<file path="src/rtl/mem_pkg.sv">
// Shared types and constants for the instruction/data memory arbiter.
package mem_pkg;

    // Arbiter FSM states.
    typedef enum logic [1:0] {
        IDLE = 2'd0,
        REQ  = 2'd1,
        WAIT = 2'd2,
        RESP = 2'd3
    } state_e;

    // Grant identifiers: which requester owns the current transaction.
    localparam logic GNT_IF = 1'b0;
    localparam logic GNT_DM = 1'b1;

    // Byte mask for a full-word access (instruction fetch).
    localparam logic [3:0] MASK_WORD = 4'b1111;

    // Memory is addressed in words; the byte offset is dropped.
    function automatic logic [31:0] word_align(input logic [31:0] addr);
        return {addr[31:2], 2'b00};
    endfunction

endpackage

</file>
<file path="src/rtl/arb_starve_ctr.sv">
// Priority select between fetch and data with a saturating starvation counter.
// Data wins by default; once STARVE_LIMIT consecutive data grants have been
// made while fetch was waiting, the next grant goes to fetch.
module arb_starve_ctr
    import mem_pkg::*;
#(
    parameter int STARVE_LIMIT = 3,
    localparam int CNT_W = (STARVE_LIMIT < 1) ? 1 : $clog2(STARVE_LIMIT + 1)
) (
    input  logic             i_clk,
    input  logic             i_rst,
    input  logic             i_if_req,
    input  logic             i_dm_req,
    input  logic             i_grant_en,
    output logic             o_win,
    output logic [CNT_W-1:0] o_cnt
);

    localparam logic [CNT_W-1:0] LIMIT = CNT_W'(STARVE_LIMIT);

    logic [CNT_W-1:0] cnt_q;
    logic [CNT_W-1:0] cnt_d;
    logic             if_wins;

    // Winner select and next count; the count only moves when a grant is made.
    always_comb begin
        if_wins = i_if_req && (!i_dm_req || (cnt_q == LIMIT));
        o_win   = if_wins ? GNT_IF : GNT_DM;
        cnt_d   = cnt_q;
        if (i_grant_en) begin
            if (o_win == GNT_IF) begin
                cnt_d = '0;
            end else if (i_if_req) begin
                cnt_d = (cnt_q == LIMIT) ? cnt_q : cnt_q + 1'b1;
            end else begin
                cnt_d = '0;
            end
        end
    end

    // Count register.
    always_ff @(posedge i_clk) begin
        if (i_rst) begin
            cnt_q <= '0;
        end else begin
            cnt_q <= cnt_d;
        end
    end

    assign o_cnt = cnt_q;

endmodule

</file>
<file path="src/rtl/mem_arbiter.sv">
// Shares one single-port, variable-latency memory between the fetch and the
// data requesters, one transaction at a time.
//
// Handshake: a requester holds *_req (and its fields) until it sees *_ready,
// which is combinational and only asserts in IDLE; the request is accepted on
// that clock edge. Responses are one-cycle *_valid pulses. On the memory side
// o_mem_req and its fields stay stable until i_mem_ready; i_mem_valid is only
// looked at in REQ/WAIT.
module mem_arbiter
    import mem_pkg::*;
#(
    parameter int STARVE_LIMIT = 3,
    localparam int CNT_W = (STARVE_LIMIT < 1) ? 1 : $clog2(STARVE_LIMIT + 1)
) (
    input  logic             i_clk,
    input  logic             i_rst,
    input  logic             i_if_req,
    input  logic [31:0]      i_if_addr,
    output logic             o_if_ready,
    output logic             o_if_valid,
    output logic [31:0]      o_if_rdata,
    input  logic             i_dm_req,
    input  logic [31:0]      i_dm_addr,
    input  logic             i_dm_wen,
    input  logic [31:0]      i_dm_wdata,
    input  logic [3:0]       i_dm_mask,
    output logic             o_dm_ready,
    output logic             o_dm_valid,
    output logic [31:0]      o_dm_rdata,
    output logic             o_mem_req,
    output logic [31:0]      o_mem_addr,
    output logic             o_mem_wen,
    output logic [31:0]      o_mem_wdata,
    output logic [3:0]       o_mem_mask,
    input  logic             i_mem_ready,
    input  logic             i_mem_valid,
    input  logic [31:0]      i_mem_rdata,
    output state_e           o_dbg_state,
    output logic [CNT_W-1:0] o_dbg_starve_cnt
);

    state_e      state_q, state_d;
    logic        gnt_q, gnt_d;
    logic [31:0] addr_q, addr_d;
    logic        wen_q, wen_d;
    logic [31:0] wdata_q, wdata_d;
    logic [3:0]  mask_q, mask_d;
    logic [31:0] rdata_q, rdata_d;

    logic        grant_en;
    logic        win;

    arb_starve_ctr #(
        .STARVE_LIMIT(STARVE_LIMIT)
    ) u_starve (
        .i_clk      (i_clk),
        .i_rst      (i_rst),
        .i_if_req   (i_if_req),
        .i_dm_req   (i_dm_req),
        .i_grant_en (grant_en),
        .o_win      (win),
        .o_cnt      (o_dbg_starve_cnt)
    );

    // Next-state, request latching and requester-side ready.
    always_comb begin
        state_d    = state_q;
        gnt_d      = gnt_q;
        addr_d     = addr_q;
        wen_d      = wen_q;
        wdata_d    = wdata_q;
        mask_d     = mask_q;
        rdata_d    = rdata_q;
        grant_en   = 1'b0;
        o_if_ready = 1'b0;
        o_dm_ready = 1'b0;
        case (state_q)
            IDLE: begin
                // Held off during reset so every output reads 0.
                if (!i_rst && (i_if_req || i_dm_req)) begin
                    grant_en = 1'b1;
                    gnt_d    = win;
                    state_d  = REQ;
                    if (win == GNT_IF) begin
                        o_if_ready = 1'b1;
                        addr_d     = i_if_addr;
                        wen_d      = 1'b0;
                        wdata_d    = 32'h0;
                        mask_d     = MASK_WORD;
                    end else begin
                        o_dm_ready = 1'b1;
                        addr_d     = i_dm_addr;
                        wen_d      = i_dm_wen;
                        wdata_d    = i_dm_wdata;
                        mask_d     = i_dm_mask;
                    end
                end
            end
            REQ: begin
                if (i_mem_ready) begin
                    if (i_mem_valid) begin
                        rdata_d = wen_q ? 32'h0 : i_mem_rdata;
                        state_d = RESP;
                    end else begin
                        state_d = WAIT;
                    end
                end
            end
            WAIT: begin
                if (i_mem_valid) begin
                    rdata_d = wen_q ? 32'h0 : i_mem_rdata;
                    state_d = RESP;
                end
            end
            RESP: begin
                state_d = IDLE;
            end
            default: begin
                state_d = IDLE;
            end
        endcase
    end

    // State and latched transaction registers.
    always_ff @(posedge i_clk) begin
        if (i_rst) begin
            state_q <= IDLE;
            gnt_q   <= GNT_IF;
            addr_q  <= 32'h0;
            wen_q   <= 1'b0;
            wdata_q <= 32'h0;
            mask_q  <= 4'h0;
            rdata_q <= 32'h0;
        end else begin
            state_q <= state_d;
            gnt_q   <= gnt_d;
            addr_q  <= addr_d;
            wen_q   <= wen_d;
            wdata_q <= wdata_d;
            mask_q  <= mask_d;
            rdata_q <= rdata_d;
        end
    end

    // Response and memory-side outputs, derived only from registered state.
    always_comb begin
        o_if_valid  = (state_q == RESP) && (gnt_q == GNT_IF);
        o_dm_valid  = (state_q == RESP) && (gnt_q == GNT_DM);
        o_if_rdata  = o_if_valid ? rdata_q : 32'h0;
        o_dm_rdata  = o_dm_valid ? rdata_q : 32'h0;
        o_mem_req   = (state_q == REQ);
        o_mem_addr  = word_align(addr_q);
        o_mem_wen   = wen_q;
        o_mem_wdata = wdata_q;
        o_mem_mask  = mask_q;
        o_dbg_state = state_q;
    end

endmodule
</file>
<file path="config.mk">
export PLATFORM = ihp-sg13g2
export DESIGN_NAME = mem_arbiter
export DESIGN_NICKNAME = d
export VERILOG_FILES = /design/src/rtl/mem_pkg.sv /design/src/rtl/arb_starve_ctr.sv /design/src/rtl/mem_arbiter.sv
export SDC_FILE = /design/constraint.sdc
export NUM_CORES = 1
export LEC_CHECK = 0
export BUFFER_PORTS_ARGS = -buffer_cell sg13g2_buf_1
export CAP_MARGIN = 0
export CORE_MARGIN = 20
export CORE_UTILIZATION = 45
export CTS_CLUSTER_DIAMETER = 50
export DETAILED_ROUTE_END_ITERATION = 7
export PLACE_DENSITY = 0.78
export SLEW_MARGIN = 0
export SYNTH_ARGS = -nofsm -noshare
export SYNTH_HDL_FRONTEND = slang
export SYNTH_SLANG_ARGS = --single-unit
export TNS_END_PERCENT = 50
</file>
<file path="constraint.sdc">
create_clock -name i_clk -period 3 [get_ports i_clk]
set_clock_uncertainty 0.15 [all_clocks]
set_input_delay 0.9 -clock i_clk [delete_from_list [all_inputs] [get_ports i_clk]]
set_output_delay 0.9 -clock i_clk [all_outputs]
set_load 0.05 [all_outputs]
</file>
# After elaboration in Yosys (flattened, before gate mapping)

Cells that the tools add are included.

Add/subtract/negate cells: 1
Equality and inequality tests: 8
Multiplexer cells: 26
Bitwise operators: 1
Reduce and logical (&&, ||, !) cells: 14

Operators with widths:

| kind                                                                  | number |
|---|---|
| 32-bit two-way mux                                                    | 7 |
| 32-bit case mux with 2 select lines                                   | 1 |
| 2-bit two-way mux                                                     | 6 |
| 1-bit two-way mux                                                     | 10 |
| 2-bit case mux with 4 select lines                                    | 1 |
| 2-bit equality test, second input constant                            | 3 |
| 2-bit AND reduction                                                   | 3 |
| 1-bit logical AND                                                     | 4 |
| 4-bit two-way mux                                                     | 1 |
| 2-bit != test, second input constant                                  | 2 |
| 3-bit by 2-bit != test with 1-bit output, second input constant       | 1 |
| 3-bit AND reduction                                                   | 1 |
| 2-bit by 1-bit adder with 2-bit output, second input constant         | 1 |
| 2-bit by 1-bit equality test with 1-bit output, second input constant | 1 |
| 1-bit logical NOT                                                     | 2 |
| 2-bit logical NOT                                                     | 1 |
| 1-bit logical OR                                                      | 2 |
| 2-bit by 1-bit != test with 1-bit output, second input constant       | 1 |
| 2-bit nonzero test                                                    | 1 |
| 1-bit NOT                                                             | 1 |

Flip-flop bits (word level): 106
Output and inout port bits: 142
Logic and storage cells: 58

# Depth between registers and ports, before layout

Gate-level depths: netlist (run 1).

Depth in word-level cells: 6
Gate-level depth with buffers: 8

# Cells and area by module

Synthesis (run 1) repeated with hierarchy kept, for this count alone.

Cells, all modules: 593
Area, all modules: 10643.2 sq um

Modules (own cells, without submodules):

| module         | times used | cells an instance | area an instance (sq um) | seq. area each (sq um) |
|---|---|---|---|---|
| mem_arbiter    | 1          | 577               | 10412.8                  | 4996.9 |
| arb_starve_ctr | 1          | 16                | 230.4                    | 98.0 |

# Least setup slack after synthesis (run 1)

No wires, ideal clock.

Kind: input-to-output
Start point: input port i_rst
End point: output port o_dm_ready
Arrival time: 1.454 ns
Data required time: 1.950 ns
Path slack: 0.496 ns
Stages on the path: 5
Buffers on the path: 3
Path through: buf_4 -> nor3_2 -> and3_1 -> buf_8 -> buf_4

Cells in the longest elaborated chain, start to end: 4

Ends and longest elaborated chain:

| item              | RTL line          | RTL |
|---|---|---|
| start, declared   | mem_arbiter.sv:16 | `input logic i_rst,` |
| 1-bit logical NOT | mem_arbiter.sv:80 | `if (!i_rst && (i_if_req \|\| i_dm_req)) begin` |
| 1-bit logical AND | mem_arbiter.sv:80 |  |
| 1-bit two-way mux | mem_arbiter.sv:80 |  |
| 1-bit two-way mux | mem_arbiter.sv:77 | `case (state_q)` |
| end, declared     | mem_arbiter.sv:27 | `output logic o_dm_ready,` |

No other way between the ends.

# Worst setup path after layout (run 1)

Ends and elaborated chain as after synthesis.

==> results of run 1 <==
==> per-layer routing <==
metal | vias up | part of all wire (%) | global-route usage [%]
Metal1 | 2550 | - | -
Metal2 | 2113 | 54 | 23.9
Metal3 | 118 | 43 | 14.0
Metal4 | 0 | 3.4 | 0.276
Metal5 | - | 0 | 0
==> kinds of logic after synthesis <==
kind of cell / count (synthesis)
and+or+nand+nor: 187
buffers and inverters: 120
AOI/OAI and AO/OA: 109
DFF: 104
other: 2
==> placed cells by master, fill, tap and decap left out <==
master / count
nor3_2: 31
inv_1: 78
a21oi_2: 4
buf_8: 3
a21oi_1: 3
and3_1: 2
buf_2: 1
buf_16: 16
nor2b_1: 4
buf_1: 327
a21o_1: 33
nor3_1: 35
tiehi: 104
or2_1: 1
nand2_1: 35
nand3_1: 31
nor2_1: 6
nand3b_1: 1
nand2b_1: 5
and2_1: 35
or3_1: 1
tielo: 2
dfrbpq_1: 104
a22oi_1: 69
==> critical path, delay by kind of cell <==
| family | cells | cell delay, ns |
|---|---|---|
| buffers and inverters | 2 | 0.29 |
| AND/OR/NAND/NOR | 2 | 0.42 |
==> synth_stat cells <==
cell / count / area, µm²
nand2b_1: 5 / 45.4
buf_16: 6 / 272
a21o_1: 33 / 419
and3_1: 2 / 25.4
nor2b_1: 4 / 36.3
tielo: 1 / 7.26
a21oi_2: 4 / 58.1
a22oi_1: 69 / 749
nand2_1: 35 / 254
dfrbpq_1: 104 / 5090
and2_1: 35 / 318
nor3_1: 35 / 318
a21oi_1: 3 / 27.2
or3_1: 1 / 12.7
buf_1: 12 / 87.1
inv_1: 70 / 381
nor2_1: 6 / 43.5
nor3_2: 31 / 506
buf_4: 10 / 145
buf_2: 8 / 72.6
buf_8: 14 / 330
nand3b_1: 1 / 12.7
nand3_1: 31 / 281
tiehi: 1 / 7.26
or2_1: 1 / 9.07
==> flip-flops by register name, summed over array words and instances, names as in the netlist <==
name and flops:
o_mem_mask 4, u_starve.o_cnt 2, rdata_q 32, o_dbg_state 2, o_mem_wdata 32, o_mem_wen 1, addr_q 30, gnt_q 1
==> cell type report <==
| cell class | count | area (µm²) |
|---|---|---|
| multi-input cells | 296 | 3120 |
| clock inverters | 8 | 43.5 |
| flip-flops and latches | 104 | 5090 |
| fillers | 1098 | 7690 |
| tie cells | 106 | 769 |
| clock buffers | 17 | 749 |
| repair buffers | 330 | 2430 |
| inverters | 70 | 381 |
==> worst max-delay path by stage <==
| stage | slack [ns] | to | cells past startpoint | from |
|---|---|---|---|---|
| after floorplan | 0.50 | o_dm_ready | 5 | i_rst |
| after global placement | 0.34 | o_dm_ready | 4 | i_rst |
| after detailed placement | 0.32 | o_if_ready | 5 | i_rst |
| after CTS | 0.32 | o_if_ready | 5 | i_rst |
| after global routing | 0.19 | o_if_rdata[6] | 6 | o_dbg_state[1] |
| final | 0.34 | o_dm_ready | 4 | i_rst |
==> power by group <==
group / internal, mW / switching [mW] / total (mW)
Sequential: 2.00 / 0.0338 / 2.04
Combinational: 0.112 / 0.307 / 0.420
Clock: 0.805 / 0.406 / 1.21
Total: 2.92 / 0.747 / 3.67
==> reports/qor.csv, run 1 <==
stage,metric,value,unit
sta,setup-tns-final,0,ns
synthesis,synth_xor_xnor_area_share,0,%
setup_path,path_cells,buf_1 -> nor3_2 -> and3_1 -> buf_8,
cts,h-tree-depth,4,
synthesis,synth-seq-area-share,53.6,%
synthesis,synth_comb_area_leader,simple AND/OR/NAND/NOR gates,
setup_path,worstSetupPathType,input port to output pin,
synthesis,synth-compound-area-share,13.2,%
pwr,peakVddDrop,0.00613,V
cts,cts.sinks,104,
final_layout,final_area,0.0126,mm²
floorplanning,top_level_ports,281,
sta,fin_crit_sh,88.7,%
cts,post_cts_resized,0,
detailed_routing,drc,0,
hold_path,min_from,o_mem_mask[1],
final_layout,final_net_count,1064,
setup_path,r2r-start,o_dbg_state[0],
sta,hold_viol,0,
detailed_routing,drt_first_iter_violations,291,
sta,fin_crit,2.66,ns
detailed_routing,wl_per_cell,25.6,µm
sta,slew_headroom,89.6,%
global_route,grt_pass1_wl,35.1,mm
synthesis,yosys.area_share.simple,19.6,%
sta,max_slew.worst_pin.slew,0.262,ns
sta,hold_slack,0.143,ns
cts,cts_setup_buffers,0,
sta,max_freq,0.376,GHz
synthesis,yosysUniqueCellTypes,25,
pwr,finalPower,3.67,mW
sta,slew_violations,0,
floorplanning,dieHeight,185,µm
place,port-buffer-count,274,
cts,cts.clk_slew.worst_paths,0.03,ns
final_layout,utilization,62.1,%
hold_path,holdPathEnd,o_mem_mask[1],
global_route,grt_pass1_vias,4902,
setup_path,r2r_cells,8,
setup_path,r2r_setup_slack,1.22,ns
flow_run,cap_violations,0,
cts,holdBufCountCts,0,
detailed_routing,firstDrtPassIters,4,
sta,final-setup-viol-count,0,
floorplanning,start_util,46.9,%
synthesis,postSynthCellCount,522,
cts,cts-root-buf,buf_8,
global_route,gr-usage-all-layers,9.24,%
global_route,grt_remaining_overflow,0,
cts,insertion_delay,0.29,ns
sta,layout_setup_ws,0.338,ns
detailed_routing,metal2Wirelength,12.8,mm
floorplanning,coreArea,0.0203,mm²
cts,cts_tree,done,
hold_path,hold_path_class,flip-flop to flip-flop,
floorplanning,die-area,0.0344,mm²
cts,numCtsBuffers,17,
detailed_routing,drt.antenna.violating_nets,0,
sta,drv_fanout,1,
synthesis,muxShareOfSynthArea,0,%
synthesis,avgSynthCellArea,18.2,µm²
setup_path,reg2reg_to,addr_q[23],
place,place.gp.congestion,0.590,
setup_path,required,1.95,ns
hold_path,hold_depth,2,
pwr,power_per_cell_area,292,mW/mm²
pwr,leakage,538,nW
final_layout,drive_gt1_share,5.91,%
sta,rsz0062_at_grt,no,
final_layout,area_growth,32.3,%
place,place_area,0.0118,mm²
setup_path,arrival,1.61,ns
synthesis,synth_warnings,1,
synthesis,ys_ff_latch,104,
floorplanning,die_x,185,µm
place,place_ws,0.318,ns
global_route,grt_max_degree,17,
cts,clockBufferDepth,2,
floorplanning,fp-row-count,37,
final_layout,layout.cells.non_filler,931,
detailed_routing,routed_wl,23.9,mm
setup_path,cp-end-kind,output pin,
run_status,violations,fanout limit,
global_route,antenna_found_initial,0,
detailed_routing,vias,4781,
place,detailed_place_hpwl,20.2,mm
place,placedCellCount,906,
setup_path,critPathMaxStageDelay,0.29,ns
setup_path,cp_slowest_cell,and3_1,
final_layout,n_antenna_cell,0,
run_status,status,"complete, but fails checks",
detailed_routing,wl_metal3,10.3,mm
detailed_routing,wl_metal4,804,µm
setup_path,cp_max_fo,8,
floorplanning,taps,0,
detailed_routing,viasPerCell,5.14,
setup_path,cp-start-kind,input port,
synthesis,synth_area,0.00951,mm²
(Power assumes the default switching activity.)
==> inputs of run 2 (changes only) <==
Settings changed: CORE_UTILIZATION 45 to 52, PLACE_DENSITY 0.78 to 0.88.
==> run 2 against run 1 <==
The flow still finishes with violations (fanout limit). Sequential share of layout area rose by 1.1 points. Critical path depth is 1 higher. Via count is 0.82% lower. Clock power fell by 39%.
==> reports/qor.csv, run 2 (synthesized netlist as in run 1, its figures left out) <==
stage,metric,value,unit,change
run_status,status,"complete, but fails checks",,
run_status,violations,fanout limit,,
detailed_routing,vias,4742,,-0.82%
cts,cts_setup_buffers,0,,unchanged
cts,numCtsBuffers,17,,unchanged
floorplanning,coreArea,0.0178,mm²,-12%
final_layout,n_antenna_cell,0,,unchanged
sta,slew_headroom,90.0,%,+0.46 points
cts,insertion_delay,0.33,ns,+0.04 ns
setup_path,required,1.95,ns,about the same
sta,max_freq,0.384,GHz,+2.2%
hold_path,hold_path_class,flip-flop to flip-flop,,
place,detailed_place_hpwl,20.1,mm,-0.47%
floorplanning,die_x,175,µm,-5.5%
setup_path,worstSetupPathType,flip-flop to output pin,,
detailed_routing,wl_metal3,9.76,mm,-4.8%
global_route,grt_max_degree,17,,unchanged
sta,setup-tns-final,0,ns,unchanged
detailed_routing,viasPerCell,5.08,,-1.0%
floorplanning,die-area,0.0307,mm²,-11%
sta,rsz0062_at_grt,no,,
setup_path,cp-end-kind,output pin,,
final_layout,area_growth,28.7,%,
cts,cts.clk_slew.worst_paths,0.04,ns,about the same
sta,slew_violations,0,,unchanged
global_route,grt_pass1_vias,4874,,-0.57%
final_layout,final_common_cell,buf_1,,
setup_path,cp_max_fo,8,,unchanged
detailed_routing,metal2Wirelength,13.1,mm,+2.5%
cts,cts.sinks,104,,unchanged
floorplanning,fp-row-count,35,,-5.4%
global_route,antenna_found_initial,0,,unchanged
place,place.gp.congestion,0.603,,+2.1%
global_route,grt_pass1_wl,34.9,mm,-0.63%
detailed_routing,wl_per_cell,25.3,µm,-1.5%
pwr,leakage,410,nW,-24%
floorplanning,taps,0,,unchanged
sta,drv_fanout,1,,unchanged
sta,max_slew.worst_pin.slew,0.250,ns,-0.0115 ns
final_layout,final_net_count,1066,,+0.19%
cts,clockBufferDepth,2,,unchanged
place,place_area,0.0118,mm²,+0.12%
global_route,grt_remaining_overflow,0,,unchanged
detailed_routing,drc,0,,unchanged
final_layout,final_area,0.0122,mm²,-2.7%
pwr,peakVddDrop,0.00753,V,+23%
setup_path,cp-start-kind,flip-flop,,
cts,cts-root-buf,buf_4,,
cts,cts_tree,done,,
cts,h-tree-depth,4,,unchanged
cts,holdBufCountCts,0,,unchanged
floorplanning,start_util,53.3,%,+6.4 points
detailed_routing,wl_metal4,673,µm,-16%
sta,fin_crit,2.61,ns,-0.0570 ns
sta,hold_viol,0,,unchanged
detailed_routing,drt_first_iter_violations,289,,-0.69%
detailed_routing,firstDrtPassIters,4,,unchanged
place,port-buffer-count,274,,unchanged
final_layout,fillers,869,,-21%
global_route,gr-usage-all-layers,10.2,%,+0.96 points
floorplanning,dieHeight,175,µm,-5.5%
detailed_routing,routed_wl,23.6,mm,-1.3%
pwr,power_per_cell_area,262,mW/mm²,-10%
cts,post_cts_resized,0,,unchanged
floorplanning,top_level_ports,281,,unchanged
sta,fin_crit_sh,86.8,%,-1.9 points
final_layout,layout_common_cells,"buf_1, dfrbpq_1, tiehi, inv_1, a22oi_1",,
flow_run,cap_violations,0,,unchanged
setup_path,arrival,1.56,ns,-0.05 ns
detailed_routing,drt.antenna.violating_nets,0,,unchanged
sta,final-setup-viol-count,0,,unchanged
detailed_routing,routed.top_layer,Metal4,,
final_layout,drive_gt1_share,5.89,%,-0.013 points
-- run 2: layout make-up --
class	instances	area [µm²]	area share, %
Multi-Input combinational cell	296	3120	25.5
Clock buffer	17	392	3.20
Inverter	70	381	3.11
Clock inverter	8	43.5	0.356
Timing Repair Buffer	332	2440	20.0
Sequential cell	104	5090	41.6
Tie cell	106	769	6.28
-- run 2: routing by layer --
metal / up-vias / track usage [%]
Metal1: 2554 / -
Metal2: 2089 / 27.4
Metal3: 99 / 14.9
Metal4: 0 / 0
Metal5: - / 0
-- run 2: final timing paths --
check,depth (start not counted),start,slack (ns),end
setup / recovery,5,gnt_q,0.39,o_dm_rdata[2]
hold / removal,2,o_mem_mask[3],0.15,o_mem_mask[3]
setup reg to reg,9,o_dbg_state[1],1.10,addr_q[9]
hold reg to reg,2,o_mem_mask[3],0.15,o_mem_mask[3]
-- run 2: critical path, cell delays in order, from the launching register on --
cell and delay [ns]:
dfrbpq_1 0.28, and3_1 0.24, buf_1 0.18, buf_1 0.19, and2_1 0.12, buf_1 0.21
-- run 2: stage by stage --
step	hold slack [ns]	setup slack, ns	power, mW	instances	utilization [%]
6_report	0.149	0.395	3.20	933	68.6
5_1_grt	0.166	0.293	3.31	933	68.6
4_1_cts	0.150	0.363	3.22	933	68.6
3_5_place_dp	0.139	0.387	2.47	908	66.2
3_3_place_gp	0.135	0.419	2.46	908	66.2
2_1_floorplan	0.190	0.496	2.38	626	-
-- run 2: power by group --
| part | internal, mW | total, mW | switching (mW) |
|---|---|---|---|
| logic | 0.113 | 0.422 | 0.309 |
| clock network | 0.410 | 0.744 | 0.334 |
| registers | 2.00 | 2.03 | 0.0341 |
| total | 2.52 | 3.20 | 0.677 |
==> inputs of run 3 (changes only) <==
Settings changed: CORE_UTILIZATION 52 to 54, PLACE_DENSITY 0.88 to 0.89, SYNTH_HIERARCHICAL set to 1.
==> run 3 against run 2 <==
The flow still finishes with violations (fanout limit). Critical path depth unchanged. First-iteration DRC count down 23%. Maximum frequency down 4.8%. Global-route usage down 0.15 points. Sequential share of layout area down 5.1 points. Setup slack worse by 0.13 ns. Via count up 6.6%. Register-to-register slack about the same. Combinational power up 30%. Largest power group unchanged.
==> reports/qor.csv, run 3 <==
stage,metric,value,unit,change
hold_path,hold_path_class,flip-flop to flip-flop,,
cts,cts-root-buf,buf_8,,
detailed_routing,viasPerCell,4.99,,-1.8%
sta,max_slew.worst_pin.slew,0.346,ns,+0.0958 ns
synthesis,ys_ff_latch,104,,unchanged
pwr,peakVddDrop,0.00365,V,-51%
cts,holdBufCountCts,0,,unchanged
global_route,grt_pass1_vias,5184,,+6.4%
place,detailed_place_hpwl,21.1,mm,+5.0%
pwr,power_per_cell_area,273,mW/mm²,+4.4%
cts,cts.sinks,104,,unchanged
cts,insertion_delay,0.29,ns,-0.04 ns
sta,fin_crit,2.74,ns,+0.132 ns
floorplanning,die_x,180,µm,+2.9%
floorplanning,dieHeight,180,µm,+2.9%
synthesis,synth_top_area_share,47.9,%,-5.7 points
detailed_routing,routed_wl,24.7,mm,+4.9%
detailed_routing,metal2Wirelength,13.1,mm,-0.21%
synthesis,synth.most_common_cell,dfrbpq_1,,
final_layout,final_net_count,1146,,+7.5%
pwr,finalPower,3.81,mW,+19%
floorplanning,start_util,55.8,%,+2.5 points
global_route,grt_max_degree,17,,unchanged
floorplanning,taps,0,,unchanged
pwr,leakage,405,nW,-1.3%
global_route,grt_remaining_overflow,0,,unchanged
synthesis,synth_warnings,4,,+3
cts,cts_tree,done,,
cts,cts.clk_slew.worst_paths,0.03,ns,about the same
setup_path,cp_max_fo,7,,-1
sta,slew_headroom,86.2,%,-3.8 points
detailed_routing,drt.antenna.violating_nets,0,,unchanged
setup_path,path_cells,buf_1 -> nor3_2 -> and2_2 -> nor2b_1 -> buf_8,,
final_layout,n_antenna_cell,0,,unchanged
synthesis,synth_area,0.0106,mm²,+12%
global_route,grt_pass1_wl,36.9,mm,+5.9%
final_layout,fillers,865,,-0.46%
final_layout,final_area,0.0140,mm²,+14%
cts,clockBufferDepth,2,,unchanged
synthesis,synth.top_cells.by_area,"dfrbpq_1, mux2_1, nor2b_1",,
global_route,antenna_found_initial,0,,unchanged
global_route,gr-usage-all-layers,10.1,%,-0.15 points
setup_path,crit_family,simple AND/OR/NAND/NOR gates,,
setup_path,critPathMaxStageDelay,0.21,ns,-0.07 ns
setup_path,cp_slowest_cell,nor3_2,,
detailed_routing,vias,5054,,+6.6%
synthesis,yosysTopAreaCell,dfrbpq_1,,
sta,final-setup-viol-count,0,,unchanged
synthesis,postSynthCellCount,593,,+14%
detailed_routing,wl_per_cell,24.4,µm,-3.4%
setup_path,required,1.95,ns,about the same
detailed_routing,firstDrtPassIters,4,,unchanged
final_layout,area_growth,31.2,%,
cts,cts_setup_buffers,0,,unchanged
place,place_area,0.0132,mm²,+12%
sta,fin_crit_sh,91.2,%,+4.4 points
sta,setup-tns-final,0,ns,unchanged
setup_path,cp-end-kind,output pin,,
setup_path,arrival,1.69,ns,+0.13 ns
floorplanning,die-area,0.0325,mm²,+5.9%
sta,drv_fanout,1,,unchanged
sta,hold_viol,0,,unchanged
floorplanning,coreArea,0.0191,mm²,+6.9%
sta,max_freq,0.365,GHz,-4.8%
cts,numCtsBuffers,17,,unchanged
detailed_routing,drt_first_iter_violations,222,,-23%
place,port-buffer-count,274,,unchanged
setup_path,cp-start-kind,input port,,
synthesis,avgSynthCellArea,17.9,µm²,-1.5%
synthesis,synth-main-ff-cell,dfrbpq_1,,
run_status,status,"complete, but fails checks",,
final_layout,final_common_cell,buf_1,,
place,place.gp.congestion,0.621,,+3.0%
run_status,violations,fanout limit,,
synthesis,synth_common_cells,"dfrbpq_1, mux2_1, nor2b_1",,
detailed_routing,drc,0,,unchanged
setup_path,path_buf_inv,2,,-1
final_layout,drive_gt1_share,2.47,%,-3.4 points
sta,rsz0062_at_grt,no,,
cts,post_cts_resized,0,,unchanged
detailed_routing,wl_metal4,396,µm,-41%
synthesis,yosysUniqueCellTypes,30,,+20%
floorplanning,top_level_ports,281,,unchanged
sta,slew_violations,0,,unchanged
synthesis,synth-seq-area-share,47.9,%,-5.7 points
setup_path,worstSetupPathType,input port to output pin,,
final_layout,layout_common_cells,"buf_1, dfrbpq_1, tiehi, mux2_1, nor2b_1",,
floorplanning,fp-row-count,36,,+2.9%
flow_run,cap_violations,0,,unchanged
detailed_routing,wl_metal3,11.2,mm,+15%
cts,h-tree-depth,4,,unchanged
-- run 3: changes by cell type after synthesis, sizes merged, moves of 34 or more --
cell | previous run | this run
o21ai | 0 | 36
inv | 70 | 34
mux2 | 0 | 97
nand4 | 0 | 34
nor2b | 4 | 72
a22oi | 69 | 1
-- run 3: path summary, 6_finish.rpt --
kind                                      start              end  slack [ns]  cells after the start
worst max-delay path                      i_rst       o_if_ready        0.26                      5
worst min-delay path            o_mem_wdata[15]  o_mem_wdata[15]        0.15                      2
worst max register to register   o_dbg_state[1]        addr_q[2]        1.11                      7
worst min register to register  o_mem_wdata[15]  o_mem_wdata[15]        0.15                      2
-- run 3: cells by family after synthesis --
family / share of synthesized area (%)
and+or+nand+nor: 22.7
DFF: 47.9
AOI/OAI and AO/OA: 3.46
muxes: 16.5
other: 0.205
buffers and inverters: 9.21
-- run 3: report_power, final --
group	total (mW)	switching [mW]	internal, mW
clock	1.20	0.397	0.806
sequential	2.06	0.0407	2.02
combinational	0.548	0.340	0.208
total	3.81	0.777	3.03
-- run 3: layer usage --
layer	vias up	track usage, %	part of all wire (%)
Metal1	2776	-	-
Metal2	2206	25.3	53
Metal3	72	16.0	45
Metal4	0	0	1.6
Metal5	-	0	0
-- run 3: stage by stage --
step / setup WS [ns] / hold WS, ns / utilization [%] / std cells
2_1_floorplan: 0.153 / 0.221 / - / 696
3_3_place_gp: 0.267 / 0.137 / 69.0 / 988
3_5_place_dp: 0.238 / 0.140 / 69.0 / 988
4_1_cts: 0.234 / 0.149 / 73.2 / 1013
5_1_grt: 0.171 / 0.165 / 73.2 / 1013
6_report: 0.263 / 0.147 / 73.2 / 1013
-- run 3: area by class of cell --
type | instances | area, µm² | share of cell area [%]
tie | 106 | 769 | 5.51
inverter | 34 | 185 | 1.33
timing repair buffer | 350 | 2570 | 18.4
sequential | 104 | 5090 | 36.5
clock inverter | 8 | 43.5 | 0.312
multi-input combinational | 394 | 4550 | 32.6
clock buffer | 17 | 749 | 5.37
-- run 3: worst register-to-register path, stage delays in order, from the launching register on --
cell      delay [ns]
dfrbpq_1        0.19
buf_1           0.15
nor3_2          0.22
and2_2          0.19
buf_1           0.19
buf_1           0.23
buf_1           0.25
mux2_1          0.21
